--- config.mk ---
export PLATFORM = asap7
export DESIGN_NAME = ebm_sched
export DESIGN_NICKNAME = d
export VERILOG_FILES = /design/src/rtl/ebm_sched.sv
export SDC_FILE = /design/constraint.sdc
export NUM_CORES = 1
export LEC_CHECK = 0
export ABC_CLOCK_PERIOD_IN_PS = 310
export BUFFER_PORTS_ARGS = -buffer_cell BUFx4_ASAP7_75t_R
export CAP_MARGIN = 20
export CORE_UTILIZATION = 43
export CORNER = TC
export CTS_CLUSTER_SIZE = 8
export DETAILED_ROUTE_END_ITERATION = 10
export GPL_ROUTABILITY_DRIVEN = 0
export PLACE_DENSITY = 0.7
export SLEW_MARGIN = 5
export SYNTH_ARGS = -nofsm -noshare
export SYNTH_HDL_FRONTEND = slang
export SYNTH_SLANG_ARGS = --single-unit
--- constraint.sdc ---
# times in ps, capacitances in fF
create_clock -name clk -period 310 [get_ports clk]
set_input_delay 62 -clock clk [delete_from_list [all_inputs] [get_ports clk]]
set_output_delay 62 -clock clk [all_outputs]
set_load 10 [all_outputs]
--- src/rtl/ebm_sched.sv ---
// ebm_sched: egress dequeue scheduler for four requesters.
// Picks one pending requester (strict priority for requester 0 when enabled,
// otherwise round-robin), issues a one-cycle grant plus metadata write toward
// the egress buffer manager, then waits for packet completion or aborts the
// grant after TIMEOUT_CYC cycles.
//
// Ports:
//   clk, rst            clock; asynchronous active-high reset
//   in_sched_req[3:0]   pending-metadata level per requester
//   in_sched_md[47:0]   12-bit metadata per requester (requester i at [12i+11:12i])
//   in_sched_sp_en      strict priority for requester 0
//   in_sched_done       packet-complete pulse from the egress buffer manager
//   out_sched_gnt       one-hot dequeue pulse to the granted requester
//   out_sched_md        selected metadata, held between grants
//   out_sched_md_wr     one-cycle strobe for out_sched_md
//   out_sched_busy      grant outstanding
//   out_sched_timeout   one-cycle pulse when a grant is aborted
//   out_sched_err_cnt   saturating count of aborted grants
module ebm_sched #(
  parameter logic [15:0] TIMEOUT_CYC = 16'd1024
) (
  input  logic        clk,
  input  logic        rst,
  input  logic [3:0]  in_sched_req,
  input  logic [47:0] in_sched_md,
  input  logic        in_sched_sp_en,
  input  logic        in_sched_done,
  output logic [3:0]  out_sched_gnt,
  output logic [11:0] out_sched_md,
  output logic        out_sched_md_wr,
  output logic        out_sched_busy,
  output logic        out_sched_timeout,
  output logic [7:0]  out_sched_err_cnt
);

  localparam int unsigned N_REQ = 4;
  localparam int unsigned MD_W  = 12;
  localparam int unsigned PTR_W = 2;
  localparam int unsigned CNT_W = 16;
  localparam int unsigned ERR_W = 8;

  typedef enum logic [1:0] {
    IDLE  = 2'd0,
    ISSUE = 2'd1,
    WAIT  = 2'd2
  } state_e;

  state_e             state_q, state_d;
  logic [PTR_W-1:0]   ptr_q, ptr_d;
  logic [CNT_W-1:0]   cnt_q, cnt_d;
  logic [N_REQ-1:0]   gnt_q, gnt_d;
  logic [MD_W-1:0]    md_q, md_d;
  logic               md_wr_q, md_wr_d;
  logic               busy_q, busy_d;
  logic               timeout_q, timeout_d;
  logic [ERR_W-1:0]   err_q, err_d;

  logic               sel_found_c;
  logic               sel_sp_c;
  logic [PTR_W-1:0]   sel_idx_c;
  logic [PTR_W-1:0]   rr_idx_c;
  logic [MD_W-1:0]    sel_md_c;

  // Requester selection: strict priority for requester 0, else first set bit
  // at or above the pointer, wrapping 3 -> 0 through the 2-bit add.
  always_comb begin
    sel_found_c = 1'b0;
    sel_sp_c    = 1'b0;
    sel_idx_c   = ptr_q;
    rr_idx_c    = ptr_q;
    if (in_sched_sp_en && in_sched_req[0]) begin
      sel_found_c = 1'b1;
      sel_sp_c    = 1'b1;
      sel_idx_c   = '0;
    end else begin
      for (int unsigned k = 0; k < N_REQ; k++) begin
        rr_idx_c = ptr_q + PTR_W'(k);
        if (!sel_found_c && in_sched_req[rr_idx_c]) begin
          sel_found_c = 1'b1;
          sel_idx_c   = rr_idx_c;
        end
      end
    end
  end

  // Metadata slice of the selected requester.
  always_comb begin
    sel_md_c = in_sched_md[0 +: MD_W];
    case (sel_idx_c)
      2'd1:    sel_md_c = in_sched_md[MD_W*1 +: MD_W];
      2'd2:    sel_md_c = in_sched_md[MD_W*2 +: MD_W];
      2'd3:    sel_md_c = in_sched_md[MD_W*3 +: MD_W];
      default: sel_md_c = in_sched_md[0 +: MD_W];
    endcase
  end

  // Next-state and next-output logic; outputs are the registered values.
  always_comb begin
    state_d   = state_q;
    ptr_d     = ptr_q;
    cnt_d     = cnt_q;
    gnt_d     = '0;
    md_d      = md_q;
    md_wr_d   = 1'b0;
    busy_d    = busy_q;
    timeout_d = 1'b0;
    err_d     = err_q;
    case (state_q)
      IDLE: begin
        if (sel_found_c) begin
          state_d = ISSUE;
          md_d    = sel_md_c;
          gnt_d   = 4'b0001 << sel_idx_c;
          md_wr_d = 1'b1;
          busy_d  = 1'b1;
          // Strict-priority wins leave the round-robin position untouched.
          if (!sel_sp_c) begin
            ptr_d = sel_idx_c + PTR_W'(1);
          end
        end
      end
      ISSUE: begin
        state_d = WAIT;
        cnt_d   = '0;
      end
      WAIT: begin
        cnt_d = cnt_q + CNT_W'(1);
        // Completion takes precedence over a same-cycle timeout.
        if (in_sched_done) begin
          state_d = IDLE;
          busy_d  = 1'b0;
        end else if (cnt_q == TIMEOUT_CYC - 16'd1) begin
          state_d   = IDLE;
          busy_d    = 1'b0;
          timeout_d = 1'b1;
          if (err_q != 8'hFF) begin
            err_d = err_q + ERR_W'(1);
          end
        end
      end
      default: begin
        state_d = IDLE;
        busy_d  = 1'b0;
      end
    endcase
  end

  // State and output registers.
  always_ff @(posedge clk or posedge rst) begin
    if (rst) begin
      state_q   <= IDLE;
      ptr_q     <= '0;
      cnt_q     <= '0;
      gnt_q     <= '0;
      md_q      <= '0;
      md_wr_q   <= 1'b0;
      busy_q    <= 1'b0;
      timeout_q <= 1'b0;
      err_q     <= '0;
    end else begin
      state_q   <= state_d;
      ptr_q     <= ptr_d;
      cnt_q     <= cnt_d;
      gnt_q     <= gnt_d;
      md_q      <= md_d;
      md_wr_q   <= md_wr_d;
      busy_q    <= busy_d;
      timeout_q <= timeout_d;
      err_q     <= err_d;
    end
  end

  assign out_sched_gnt     = gnt_q;
  assign out_sched_md      = md_q;
  assign out_sched_md_wr   = md_wr_q;
  assign out_sched_busy    = busy_q;
  assign out_sched_timeout = timeout_q;
  assign out_sched_err_cnt = err_q;

endmodule

# [After elaboration in Yosys (flattened, before gate mapping)]
# Cells that the tools add are included.
# Widths: inputs -> output; s select.
[totals] in_bits=56 output_inout_bits=27 word_cells=84 reg_bits=47
[classes] shifts=1 muxes=38 n_addsub=6 order_cmp=4 eq_ne=9 reduce_logical=14 n_bitwise=3
[op_table] op="$pmux 12 s3" count=1
[op_table] op="$pmux 16 s2" count=1
[op_table] op="$mux 1" count=21
[op_table] op="$add 16x1->16 const B" count=1
[op_table] op="$eq 16x10->1 const B" count=1
[op_table] op="$mux 2" count=7
[op_table] op="$lt 2x3->1 const B" count=4
[op_table] op="$add 8x1->8 const B" count=1
[op_table] op="$bmux 1 s2" count=4
[op_table] op="$mux 4" count=2
[op_table] op="$ne 8x8->1 const B" count=1
[op_table] op="$eq 2x2->1 const B" count=3
[op_table] op="$pmux 2 s3" count=1
[op_table] op="$reduce_and 3->1" count=2
[op_table] op="$add 2x1->2 const B" count=2
[op_table] op="$add 2x2->2 const B" count=2
[op_table] op="$eq 2x1->1 const B" count=2
[op_table] op="$logic_and 1x1->1" count=4
[op_table] op="$reduce_and 2->1" count=2
[op_table] op="$reduce_and 4->1" count=1
[op_table] op="$shl 1x2->4 const A" count=1
[op_table] op="$logic_not 1->1" count=3
[op_table] op="$ne 3x3->1 const B" count=1
[op_table] op="$not 1->1" count=3
[op_table] op="4 further kinds" count=4

# [Logic depth before layout (Yosys ltp)]
# Gate-level depths: netlist of the first run.
[logic_depth] depth_word=19 mapped_depth=10 ltp_nobuf=7

# [Least setup slack after synthesis of the first run]
# OpenSTA, ideal clock, no wires.
[synth_timing] path_kind="register to register" from="reg cnt_q[1]" to="reg err_q[3], in the netlist out_sched_err_cnt[3]" stages_incl_launch_ff=8 path_buffers=0 synth_period_minus_slack_ps=355.7 arrival_time_ps=336.9 setup_slack_ps=-45.7 setup_ps=18.8 required_time_ps=291.2 cell_sequence="DFFASRHQNx1 OR5x1 OR2x2 OR5x1 AO21x2 OR3x1 OAI21x1 OA21x2"
[synth_via] elab_chain_cells=2
[synth_rtl] element="start: declaration" line_no="50" rtl="logic [CNT_W-1:0] cnt_q, cnt_d;"
[synth_rtl] element="start signal: assignment" line_no="163" rtl="cnt_q <= cnt_d;"
[synth_rtl] element="$eq 16x10->1" line_no="132" rtl="end else if (cnt_q == TIMEOUT_CYC - 16'd1) begin"
[synth_rtl] element="$reduce_and 4->1 (no source line)"
[synth_rtl] element="end signal: assignment" line_no="169" rtl="err_q <= err_d;"
[synth_rtl] element="end: declaration" line_no="56" rtl="logic [ERR_W-1:0] err_q, err_d;"
# No other way between the ends.
# A chain may end at the register's enable or synchronous reset.

# [Final worst setup path of the first run]
[layout_timing] from="reg ptr_q[0]" to="reg md_q[0], in the netlist out_sched_md[0]"
[layout_via] elab_chain_cells=18 elab_cells_between_ends=34 classes_between="add/sub: 3; eq/ne: 3; mux: 21; reduce/logical: 7"
[layout_rtl] element="start: declaration" line_no="49" rtl="logic [PTR_W-1:0] ptr_q, ptr_d;"
[layout_rtl] element="start signal: assignment" line_no="162" rtl="ptr_q <= ptr_d;"
[layout_rtl] element="$bmux 1 s2" line_no="78" rtl="if (!sel_found_c && in_sched_req[rr_idx_c]) begin"
[layout_rtl] element="$mux 1 (not written as such)" line_no="78"
[layout_rtl] element="$mux 1" line_no="78"
[layout_rtl] element="$mux 1" line_no="71" rtl="if (in_sched_sp_en && in_sched_req[0]) begin"
[layout_rtl] element="$logic_not 1->1" line_no="78"
[layout_rtl] element="$logic_and 1x1->1" line_no="78"
[layout_rtl] element="$mux 1" line_no="78"
[layout_rtl] element="$mux 1" line_no="71"
[layout_rtl] element="(+2 left out)"
[layout_rtl] element="$mux 1" line_no="78"
[layout_rtl] element="$mux 1" line_no="71"
[layout_rtl] element="$logic_not 1->1" line_no="78"
[layout_rtl] element="$logic_and 1x1->1" line_no="78"
[layout_rtl] element="$mux 2" line_no="78"
[layout_rtl] element="$mux 2" line_no="71"
[layout_rtl] element="$eq 2x2->1 / $eq 2x1->1 (equally long branches)" line_no="89" rtl="case (sel_idx_c)"
[layout_rtl] element="$pmux 12 s3" line_no="89"
[layout_rtl] element="end signal: assignment" line_no="165" rtl="md_q <= md_d;"
[layout_rtl] element="end: declaration" line_no="52" rtl="logic [MD_W-1:0] md_q, md_d;"
# Parallel ways exist; a longest one is shown, timed or not. The select of a mux whose other input is x is not followed.

==> results of run 1 <==
## metrics by stage
| step | total power [mW] | util, % | instances | hold WS, ps | setup slack (ps) |
|---|---|---|---|---|---|
| 5_1_grt | 1.11 | 61.7 | 594 | 29.6 | -41.5 |
| 6_report | 1.07 | 61.7 | 594 | 33.7 | -31.6 |
| 3_3_place_gp | 0.947 | 60.2 | 581 | 56.0 | -26.3 |
| 2_1_floorplan | 0.780 | - | 392 | 53.8 | -39.6 |
| 3_5_place_dp | 0.953 | 60.2 | 581 | 55.5 | -29.2 |
| 4_1_cts | 1.05 | 61.2 | 590 | 32.1 | -28.5 |
## cells by family (layout without fill, tap and decap cells)
| kind of cell | Yosys count | in the layout | synth area share, % |
|---|---|---|---|
| AND/OR/NAND/NOR | 114 | 114 | 24.3 |
| other | 1 | 47 | 0.0985 |
| flip-flops | 47 | 47 | 40.1 |
| AO/OA/AOI/OAI | 85 | 85 | 22.1 |
| XOR/XNOR | 7 | 7 | 2.53 |
| buffers and inverters | 92 | 220 | 10.9 |
## power by group
part | internal, mW | total [mW] | leakage [nW] | switching (mW)
Combinational | 0.330 | 0.726 | 41.7 | 0.396
Clock | 0.0408 | 0.0967 | 0.887 | 0.0559
Sequential | 0.210 | 0.244 | 7.76 | 0.0338
Total | 0.581 | 1.07 | 50.4 | 0.486
## area by class of cell
cell class              instances  area [µm²]  share of cell area (%)
clock buffers                   7       0.744                    1.19
tie cells                      47        2.06                    3.30
well taps                      74        2.16                    3.47
flip-flops and latches         47        17.8                    28.6
inverters                      70        3.15                    5.06
multi-input cells             206        21.8                    35.0
repair buffers                143        14.5                    23.3
## placed cells by master (no fill, tap or decap)
| cell type | count |
|---|---|
| NOR2x1_ASAP7_75t_R | 9 |
| AO31x2_ASAP7_75t_R | 1 |
| XNOR2x2_ASAP7_75t_R | 7 |
| NAND2x2_ASAP7_75t_R | 1 |
| BUFx10_ASAP7_75t_R | 1 |
| OR5x1_ASAP7_75t_R | 4 |
| TIEHIx1_ASAP7_75t_R | 47 |
| AND2x2_ASAP7_75t_R | 9 |
| BUFx6f_ASAP7_75t_R | 14 |
| AO221x1_ASAP7_75t_R | 5 |
| BUFx3_ASAP7_75t_R | 47 |
| AOI21x1_ASAP7_75t_R | 18 |
| OR2x2_ASAP7_75t_R | 4 |
| OR4x1_ASAP7_75t_R | 19 |
| OA31x2_ASAP7_75t_R | 1 |
| AO21x1_ASAP7_75t_R | 20 |
| DFFASRHQNx1_ASAP7_75t_R | 47 |
| AO22x2_ASAP7_75t_R | 1 |
| AO32x1_ASAP7_75t_R | 4 |
| INVx2_ASAP7_75t_R | 2 |
| NAND2x1_ASAP7_75t_R | 19 |
| OR3x1_ASAP7_75t_R | 15 |
| BUFx2_ASAP7_75t_R | 5 |
| AO33x2_ASAP7_75t_R | 3 |
| INVx5_ASAP7_75t_R | 1 |
| NAND3x1_ASAP7_75t_R | 1 |
| INVx1_ASAP7_75t_R | 67 |
| BUFx8_ASAP7_75t_R | 1 |
| NOR2x2_ASAP7_75t_R | 1 |
| AO21x2_ASAP7_75t_R | 2 |
| AND3x2_ASAP7_75t_R | 1 |
| AND4x1_ASAP7_75t_R | 20 |
| AOI221x1_ASAP7_75t_R | 1 |
| BUFx4_ASAP7_75t_R | 82 |
| OA21x2_ASAP7_75t_R | 4 |
| OA211x2_ASAP7_75t_R | 16 |
| AND3x1_ASAP7_75t_R | 11 |
| OAI21x1_ASAP7_75t_R | 9 |
## how the worst max path moves through the flow
stage	cells past startpoint	from	endpoint
3_3_place_gp	9	in_sched_req[2]	ptr_q[1]
4_1_cts	8	ptr_q[0]	out_sched_md[5]
5_1_grt	8	ptr_q[0]	out_sched_md[11]
2_1_floorplan	8	cnt_q[0]	out_sched_err_cnt[3]
3_5_place_dp	9	in_sched_req[2]	ptr_q[1]
6_report	9	ptr_q[0]	out_sched_md[0]
## metal layers
layer	up-vias	track usage, %	part of all wire [%]
M1	1495	-	-
M2	2018	16.4	35
M6	0	0	0
M4	53	3.33	9.2
M5	0	2.70	4.8
M3	223	17.1	51
M7	-	0	0
## flip-flops by register name, indices dropped and copies added (netlist names)
| name | flops |
|---|---|
| out_sched_busy | 1 |
| out_sched_gnt | 4 |
| out_sched_err_cnt | 8 |
| cnt_q | 16 |
| ptr_q | 2 |
| out_sched_md | 12 |
| out_sched_timeout | 1 |
| out_sched_md_wr | 1 |
| state_q | 2 |
## timing repair
action | 4_1_cts | 5_1_grt
setup endpoints to repair | 20 | 23
gates cloned | 0 | 1
gates resized for setup | 4 | 5
hold endpoints to repair | 0 | 0
pin swaps | 6 | 9
setup buffers | 2 | 4
## worst register-to-register path, stage delays in order, from the launching register on
cell                     delay (ps)
DFFASRHQNx1_ASAP7_75t_R          81
BUFx6f_ASAP7_75t_R               28
INVx5_ASAP7_75t_R                 9
OR4x1_ASAP7_75t_R                43
AND2x2_ASAP7_75t_R               25
AO221x1_ASAP7_75t_R              37
NAND2x2_ASAP7_75t_R              29
BUFx6f_ASAP7_75t_R               25
AO31x2_ASAP7_75t_R               21
OA31x2_ASAP7_75t_R               26
==> results list, run 1 <==
- Clock insertion delay at the later pin of the skew report: between 50 and 60 ps
- Slowest cell delay on critical path: just over 80 ps
- Maximum clock skew at final layout: 6.69 ps
- Reg2Reg Capture Point: out_sched_md[0]
* Setup repair after global routing missed its margin: true
* Power density over the cells: 17100 nW/µm²
* Hold-critical path endpoint: out_sched_md[11]
- Post-Syn Area per Cell: 0.128 µm²
* CP arrival: 380 ps
* Amount of wire on M4 after detailed routing: 90 µm
- STA puts the critical path data required time at between 300 and 400 ps.
- The critical path goes through BUFx6f -> INVx5 -> OR4x1 -> AND2x2 -> AO221x1 -> NAND2x2 -> BUFx6f -> AO31x2 -> OA31x2.
- Synth Cell Area: 44.4 µm²
- In the global route stage, overall resource usage came out at 8.10%.
* Count of unique library cells instantiated by Yosys: 32
- Antenna-violating nets left: 0
* Synthesized instance count: 346
- Measured in cells, the most critical reg-to-reg path has a length of 9.
* Proportion of synthesized flip-flops having asynchronous set or reset: 100%
- CP Launch Type: register
- Once the floorplan was initialized, standard cells occupied 44.0% of the core.
- Dividing the detail-routed via count by the number of cells gives about 6.4.
- Total congestion overflow after global routing: 0
- Most used standard cell by instance count after synthesis: INVx1_ASAP7_75t_R
- Maximum number of pins on one net before global-route repair: 48
* Hold Violations, Final: 0
- DIE AREA: roughly 150 µm²
- The detailed router finished its first iteration with around 120 violations.
- The first global-routing pass estimated 1.59 mm of wire.
- From synthesis to final layout, the design area changed by 40.1%.
- Hold_sp: in_sched_md[23]
- After clock tree synthesis, the clock-pin slew on the worst setup and hold paths is 44 ps.
- Number of buffers added on ports: 82
- Setup-failing EPs final: 22
* Least-Margin Pin Slew: 141 ps
- Number of flip-flops and latches in the synthesized netlist: 47
* CTS Root Cell: BUFx2_ASAP7_75t_R
- Outcome: finished, violations left
- The final critical path takes up 110% of the cycle.
* Post-placement cell area: 60.8 µm²
- DRC errors left: 0
- The clock passes through at most 2 buffers.
- Violations in the final reports: negative setup slack
* CTS tree: done
- Buffering stage count on the worst path with inverters included: 3
- Number of max-cap violations: 0
- In this design, the critical path's most frequently occurring cell is BUFx6f_ASAP7_75t_R.
- After synthesis, the most frequently instantiated cells are 69 x INVx1_ASAP7_75t_R, 47 x DFFASRHQNx1_ASAP7_75t_R, 20 x AND4x1_ASAP7_75t_R, 20 x AO21x1_ASAP7_75t_R.
* Most frequently used flop master after synthesis: DFFASRHQNx1_ASAP7_75t_R
- Layout fillers: 561
* Largest area contributor in the netlist: DFFASRHQNx1_ASAP7_75t_R
- Maximum fanout along the worst path: 7
- Based on the critical path, the design can be clocked at up to 2930 MHz.
- Fin crit period: ~340 ps
- By area the synthesized netlist is led by DFFASRHQNx1_ASAP7_75t_R 40%, INVx1_ASAP7_75t_R 6.8%, AOI21x1_ASAP7_75t_R 4.7%, AND4x1_ASAP7_75t_R 4.6%, OR4x1_ASAP7_75t_R 4.4%.
- Final Max Slew Viols: 0
* Max VDD drop: between 0.005 and 0.006 V
- Wire length per cell: approximately 1.7 µm
- Summed over all failing endpoints, the final setup total negative slack is -469 ps.
- The net count of the finished layout is ~580.
- By startpoint and endpoint, the worst setup path is classified as reg -> reg.
- The worst hold path belongs to the class in -> reg.
* Total length of routed M3 wires: 500 µm
* Via count of the first global-routing pass: 3715
- Counting the buffers created by CTS gives 5.
* Final Instance Area: approximately 62 µm²
- H-tree depth: 2
- The startpoint identified for the worst register-to-register timing path is ptr_q[0].
- The core region is roughly 100 µm².
- The cell family contributing the most delay on the critical path is simple AND/OR/NAND/NOR gates.
* Least setup slack across all paths after layout: -31.6 ps
- Sequential cell area fraction in the yosys report: roughly two fifths
- Overall routed net length: 983 µm
- Number of search-and-repair iterations in the first detailed-routing pass: 6
- Static Leakage: 50.4 nW
* Sinks on the clock net: 47
- Portion of synthesized cell area occupied by the leading cell type: about two fifths
- The die is 12.2 µm wide.
- The post-route netlist has between 30% and 40% of its cells at a drive strength greater than 1.
* I/O pins: 83
* Element type at the critical path end: register
- Setup slack on the worst reg-to-reg path comes out at -32 ps.
- Via count: 3789
* Max-slew headroom at the worst pin: between 50% and 60%
- Hold repair after CTS inserted 0 buffers.
- Along the worst hold path, the cell count comes to 2.
- Total number of yosys warnings: 1
* Routed length on M2: 345 µm
* Antenna cell count: 0
- The floorplan step set the die height to 12.2 µm.
- Cell with the largest stage delay on the worst path: DFFASRHQNx1_ASAP7_75t_R
- In this run the core area contains 37 standard-cell rows.
- The HPWL after detailed placement is 790 µm.
Power figures use the tool's default switching activity.
==> run 2: changes to the inputs <==
--- a/config.mk
+++ b/config.mk
@@ -14,6 +14,7 @@
 export DETAILED_ROUTE_END_ITERATION = 10
 export GPL_ROUTABILITY_DRIVEN = 0
 export PLACE_DENSITY = 0.7
+export SETUP_SLACK_MARGIN = 10.0
 export SLEW_MARGIN = 5
 export SYNTH_ARGS = -nofsm -noshare
 export SYNTH_HDL_FRONTEND = slang
==> run 2 against run 1 <==
The run still ends with negative setup slack unresolved. Highest routed layer unchanged. Cell count shrank 0.84%. Hold slack lost 3.1 ps. Die area is the same. Critical path type unchanged. Clock skew shrank 1.1 ps.
==> results list, run 2 (synthesized netlist as in run 1, its figures left out) <==
* Worst endpoint required time: 352 ps
- Overall Global Routing Usage: approximately 8.5%
- Max-slew headroom at the worst pin: 56.2%
- Along the worst hold path, the cell count comes to 2.
- The total overflow left after global routing is 0.
- Sinks on the clock net: between 40 and 50
- DIE AREA: 148 µm²
- Maximum achievable frequency: 2930 MHz
* CTS tree: done
- WS Path Type: reg -> reg
- Setup violations remaining at the end of the flow were counted as 18.
- Worst Hold Class: in -> reg
- The number of global-route vias before repair was 3800.
- STA classifies the critical path startpoint as a register.
- In this run the worst path has a maximum fanout of 6.
* Final Instance Count excl. Fillers: 589
* Clock insertion delay at the later pin of the skew report: about 58 ps
- Antenna cell count: 0
- The library cell used most frequently in the layout, excluding fill and tap cells, is BUFx4_ASAP7_75t_R.
* Number of flip-flops under the largest register name: 16
- Wire length per cell: 1.70 µm
- Number of buffers added on ports: 82
- The floorplan step set the die height to 12.2 µm.
- In this run, placement finished with an instance count of 573.
* Largest register by flop count: cnt_q
- In the final design database the tool counted 570 nets.
- Clock-pin slew was measured on the worst setup and hold paths at 42 ps.
* DRC errors left: 0
- Hold Violations, Final: 0
- Least setup slack across all paths after layout: -31.4 ps
- Cells with a size suffix above 1 make up 39.4% of the layout.
- Power after layout: 1.05 mW
- Routed via count divided by cell count: 6.38
- Total CTS buffers: 5
- In this run the static leakage power is between 40 and 50 nW.
- Violations in the final reports: negative setup slack
- Global-route wire length before repair: roughly 1.7 mm
- Number of search-and-repair iterations in the first detailed-routing pass: 4
- Number of buffers on the longest clock path: 2
- The initialized floorplan defines 37 standard-cell rows.
- Outcome: finished, violations left
* Number of max-cap violations: 0
* Element type at the critical path end: register
* Via count: 3756
- Top library cells by usage in the layout, fill and taps aside: 82 x BUFx4_ASAP7_75t_R, 67 x INVx1_ASAP7_75t_R, 47 x DFFASRHQNx1_ASAP7_75t_R, 47 x TIEHIx1_ASAP7_75t_R, 42 x BUFx3_ASAP7_75t_R
- Post-DP HPWL: 791 µm
- At the worst endpoint, the arrival time is 383 ps.
- Overall routed net length: 1.00 mm
- Final-layout worst hold slack: 30.6 ps
- Iteration-0 DRC count of the detailed router: 94
- Power density over the cells: 17000 nW/µm²
- Clock tree synthesis selected as its root buffer the cell BUFx2_ASAP7_75t_R.
* Width of the die: 12.2 µm
- Least-Margin Pin Slew: 140 ps
* I/O pins: 83
* Area growth syn-to-layout: 39.0%
- Final Max Slew Viols: 0
- The floorplan step defined a core boundary enclosing 101 µm².
- Initial standard-cell utilization of the core: 44.0%
- Setup repair after global routing missed its margin: true
- The clock tree synthesis step divided the H-tree into 2 levels.
- Tcrit/Tclk final: 110%
* Max VDD drop: 0.00519 V
* Worst-case reg-to-reg path depth: 9
- Maximum number of pins on one net before global-route repair: 31
- Fin crit period: 341 ps
- Maximum clock skew at final layout: 5.57 ps
- Hold-fix buffers, CTS: 0
* Antenna-violating nets left: 0
-- run 2: cell count changes in the layout (fill, tap and decap cells not counted), sizes merged --
cell,delta
BUF,-7
INV,+2
-- run 2: path summary, 6_finish.rpt --
check / end / start / slack (ps)
min in group asynchronous: out_sched_md[2] / rst / 34
max in group asynchronous: out_sched_busy / rst / 187
min reg2reg: out_sched_err_cnt[7] / out_sched_err_cnt[7] / 53
min: out_sched_md[8] / in_sched_md[20] / 31
max reg2reg: out_sched_md[0] / ptr_q[0] / -31
max: out_sched_md[0] / ptr_q[0] / -31
-- run 2: power breakdown --
| part | switching (mW) | total [mW] | leakage (nW) | internal, mW |
|---|---|---|---|---|
| sequential | 0.0309 | 0.241 | 7.76 | 0.210 |
| clock | 0.0582 | 0.0806 | 0.563 | 0.0224 |
| combinational | 0.403 | 0.731 | 40.7 | 0.328 |
| total | 0.492 | 1.05 | 49.1 | 0.560 |
-- run 2: routing by layer --
layer  up-vias  wire (µm)  global-route usage [%]
M4          59         98                    3.06
M5           0         65                    3.47
M7           -          0                       0
M3         232        501                    16.9
M6           0          0                       0
M2        1982        337                    18.1
M1        1483          -                       -
-- run 2: repair_timing --
item,4_1_cts,5_1_grt
setup buffers,4,3
gates resized for setup,4,11
pin swaps,8,9
cloned,1,1
endpoints found under the setup margin,23,25
-- run 2: layout make-up --
cell class	instances	area, µm²
inverter	70	3.13
timing repair buffer	137	13.9
tie	47	2.06
fill	555	39.1
multi-input combinational	206	22.1
clock inverter	2	0.146
clock buffer	6	0.437
tap	74	2.16
sequential	47	17.8
-- run 2: through the flow --
step	area (µm²)	util [%]	setup WS, ps	TNS [ps]
floorplan	46.9	-	-39.6	-323
global placement	60.0	59.4	-25.9	-330
detailed placement	60.0	59.4	-27.5	-359
CTS	61.1	60.6	-31.5	-405
global route	61.8	61.2	-42.4	-579
finish	61.8	61.2	-31.4	-380
-- run 2: worst max-delay path, stage by stage, from the launching register on --
cell and delay (ps):
DFFASRHQNx1_ASAP7_75t_R 82, BUFx3_ASAP7_75t_R 29, INVx4_ASAP7_75t_R 9, OR4x1_ASAP7_75t_R 42, AND2x2_ASAP7_75t_R 24, AO221x1_ASAP7_75t_R 36, NAND2x2_ASAP7_75t_R 25, BUFx3_ASAP7_75t_R 24
AND3x1_ASAP7_75t_R 24, OA31x2_ASAP7_75t_R 27
==> run 3: changes to the inputs <==
--- a/config.mk
+++ b/config.mk
@@ -6,14 +6,13 @@
 export NUM_CORES = 1
 export LEC_CHECK = 0
 export ABC_CLOCK_PERIOD_IN_PS = 310
-export BUFFER_PORTS_ARGS = -buffer_cell BUFx4_ASAP7_75t_R
 export CAP_MARGIN = 20
 export CORE_UTILIZATION = 43
 export CORNER = TC
 export CTS_CLUSTER_SIZE = 8
 export DETAILED_ROUTE_END_ITERATION = 10
+export DONT_BUFFER_PORTS = 1
 export GPL_ROUTABILITY_DRIVEN = 0
-export PLACE_DENSITY = 0.7
 export SETUP_SLACK_MARGIN = 10.0
 export SLEW_MARGIN = 5
 export SYNTH_ARGS = -nofsm -noshare
==> run 3 against run 2 <==
Final area shrank 13%. The flow still finishes with violations (negative setup slack). Sequential cell count is the same. Sequential share of layout area grew 4.4 points. Critical endpoint is now out_sched_md[7]. Count of clock-buffer cells in the layout grew 1. Critical path depth shrank 1. Non-clock buffer count shrank 81. Utilization shrank 8.1 points. Sequential power is essentially flat. Global-route usage shrank 0.50 points.
==> results list, run 3 (synthesized netlist as in run 1, its figures left out) <==
- Std cell rows: 37
- Setup violations remaining at the end of the flow were counted as 19.
- STA classifies the critical path endpoint as a register.
- CP arrival: 379 ps
* Total number of nets in the final design: 489
- DIE AREA: between 100 and 150 µm²
- The initial utilization of the core area, before any placement, comes to roughly 44%.
- Dividing total power by cell area gives a power density of roughly 18000 nW/µm².
* WS Path Type: reg -> reg
* Global-route wire length before repair: around 1.5 mm
- The max-slew violation total from the final report was 0.
- The worst pin sits at a relative slew slack of 66.6%.
- Power after layout: slightly below 1 mW
- The number of placed instances, taps included, is 495.
- Sinks on the clock net: 47
- Number of flip-flops under the largest register name: 16
- Setup repair after global routing could not meet its margin everywhere.
* Cell with the largest stage delay on the worst path: DFFASRHQNx1_ASAP7_75t_R
- Worst Hold Class: in -> reg
- 0 antenna diodes ended up in the layout.
* Post-layout util: between 50% and 60%
- Number of search-and-repair iterations in the first detailed-routing pass: 4
* Top Metal Used: M5
- Global routing used around 8% of the available tracks across all layers.
- I/O pins: 83
- Broken down by cell family, the worst path's largest delay share belongs to simple AND/OR/NAND/NOR gates.
* Accumulated negative setup slack: -371 ps
* Least-Margin Pin Slew: 107 ps
- Worst setup path startpoint: ptr_q[0]
- Routed length on M2: 363 µm
- Max VDD drop: roughly 0.007 V
* Violations in the final reports: negative setup slack
- Routed via count divided by cell count: between 6 and 7
* Number of buffers added on ports: 0
- Iteration-0 DRC count of the detailed router: 71
- Across all setup checks in the final design, the least slack found is -27.0 ps.
* Total length of routed M3 wires: about 440 µm
- For the worst-skew pair, the clock arrives at the later sink with an insertion delay of 59 ps.
- Slowest cell delay on critical path: around 84 ps
- For this block, the routed nets add up to around 960 µm of wire.
* Tcrit/Tclk final: 109%
* Hold Violations, Final: 0
* Total congestion overflow after global routing: 0
- The clock arrives with 7.02 ps of skew.
- In this run the most critical hold path is launched from in_sched_md[16].
- Largest register by flop count: cnt_q
- Layout fillers: 595
* Die Y: 12.2 µm
- Outcome: finished, violations left
- Clk pin slew, worst setup/hold paths: 46 ps
* Number of buffers on the longest clock path: 2
- Entering global routing, the biggest net connects 33 pins.
- Once layout is complete, the cells apart from fillers number 508.
* H-tree depth: 2
* Via count: between 3000 and 4000
- Across all hold checks on the routed design, the worst slack comes to 7.55 ps.
- CP Launch Type: register
* Cell Chain, Critical Path: AND2x2 -> AO22x2 -> AO221x1 -> OR4x1 -> NAND2x2 -> BUFx6f -> OR4x1 -> OA211x2
- Via count of the first global-routing pass: 3306
- Worst endpoint required time: 352 ps
* Most common cell after layout, fill and taps aside: INVx1_ASAP7_75t_R
- Area of the core region: 101 µm²
* Antenna-violating nets left: 0
* Number of max-cap violations: 0
- Counting the buffers created by CTS gives 5.
- The tree is rooted in a BUFx2_ASAP7_75t_R.
- Wire length per cell: 1.88 µm
* Fin crit period: 337 ps
- Cell repeated most along the worst path: OR4x1_ASAP7_75t_R
- Amount of wire on M4 after detailed routing: 77 µm
- Top library cells by usage in the layout, fill and taps aside: 66 x INVx1_ASAP7_75t_R, 47 x DFFASRHQNx1_ASAP7_75t_R, 47 x TIEHIx1_ASAP7_75t_R
- Area growth syn-to-layout: 20.7%
- Fraction of final layout cells with drive strength greater than 1: roughly 28%
- The startpoint identified for the worst register-to-register timing path is ptr_q[0].
- Detailed placement ended at an HPWL of 745 µm.
* Width of the die: 12.2 µm
- The analysis attributes to cell leakage a power of 39.3 nW.
* Maximum achievable frequency: 2970 MHz
- TritonCTS built the clock tree.
- Of all nets on the critical path, the largest fanout is 16.
- Buffering stage count on the worst path with inverters included: 1
- For this run, design rule violations remaining after detail routing come to 0.
-- run 3: worst paths after layout --
kind,slack (ps),cells after the start,to
max in group asynchronous,218,3,out_sched_md[2]
min in group asynchronous,8,2,out_sched_err_cnt[0]
hold / removal,8,1,out_sched_md[4]
hold reg to reg,55,1,out_sched_err_cnt[7]
setup / recovery,-27,8,out_sched_md[7]
setup reg to reg,-27,8,out_sched_md[7]
-- run 3: power breakdown --
part / switching (mW) / internal (mW)
logic: 0.385 / 0.259
clock network: 0.0604 / 0.0396
registers: 0.0282 / 0.210
-- run 3: repair_timing --
item | in CTS | in global routing
hold buffers | 1 | 0
setup buffers | 2 | 3
resized for setup | 8 | 6
endpoints found under the setup margin | 26 | 28
pin swaps | 10 | 5
endpoints found under the hold margin | 15 | 0
-- run 3: layer usage --
metal,global-route usage [%],vias up
M7,0,-
M6,0,0
M5,3.56,0
M4,2.96,59
M3,15.0,197
M2,17.9,1887
M1,-,1321
-- run 3: metrics by stage --
step	instance area (µm²)	setup slack, ps
after floorplan	46.9	-39.6
after global placement	51.9	-18.2
after detailed placement	51.9	-24.1
after CTS	53.3	-25.9
after global routing	53.6	-35.2
final	53.6	-27.0
-- run 3: final cells by class --
class | count | area, µm² | area share (%)
multi-input cells | 206 | 22.0 | 40.9
flip-flops and latches | 47 | 17.8 | 33.2
repair buffers | 56 | 5.67 | 10.6
inverters | 70 | 3.16 | 5.90
well taps | 74 | 2.16 | 4.02
tie cells | 47 | 2.06 | 3.83
clock buffers | 7 | 0.714 | 1.33
clock inverters | 1 | 0.0875 | 0.163
-- run 3: worst register-to-register path: cells and delay by family, from the launching register on --
family                 cells  stage delay (ps)
AOI/OAI and AO/OA          3               86
and+or+nand+nor            4              123
DFF                        1               84
buffers and inverters      1               28
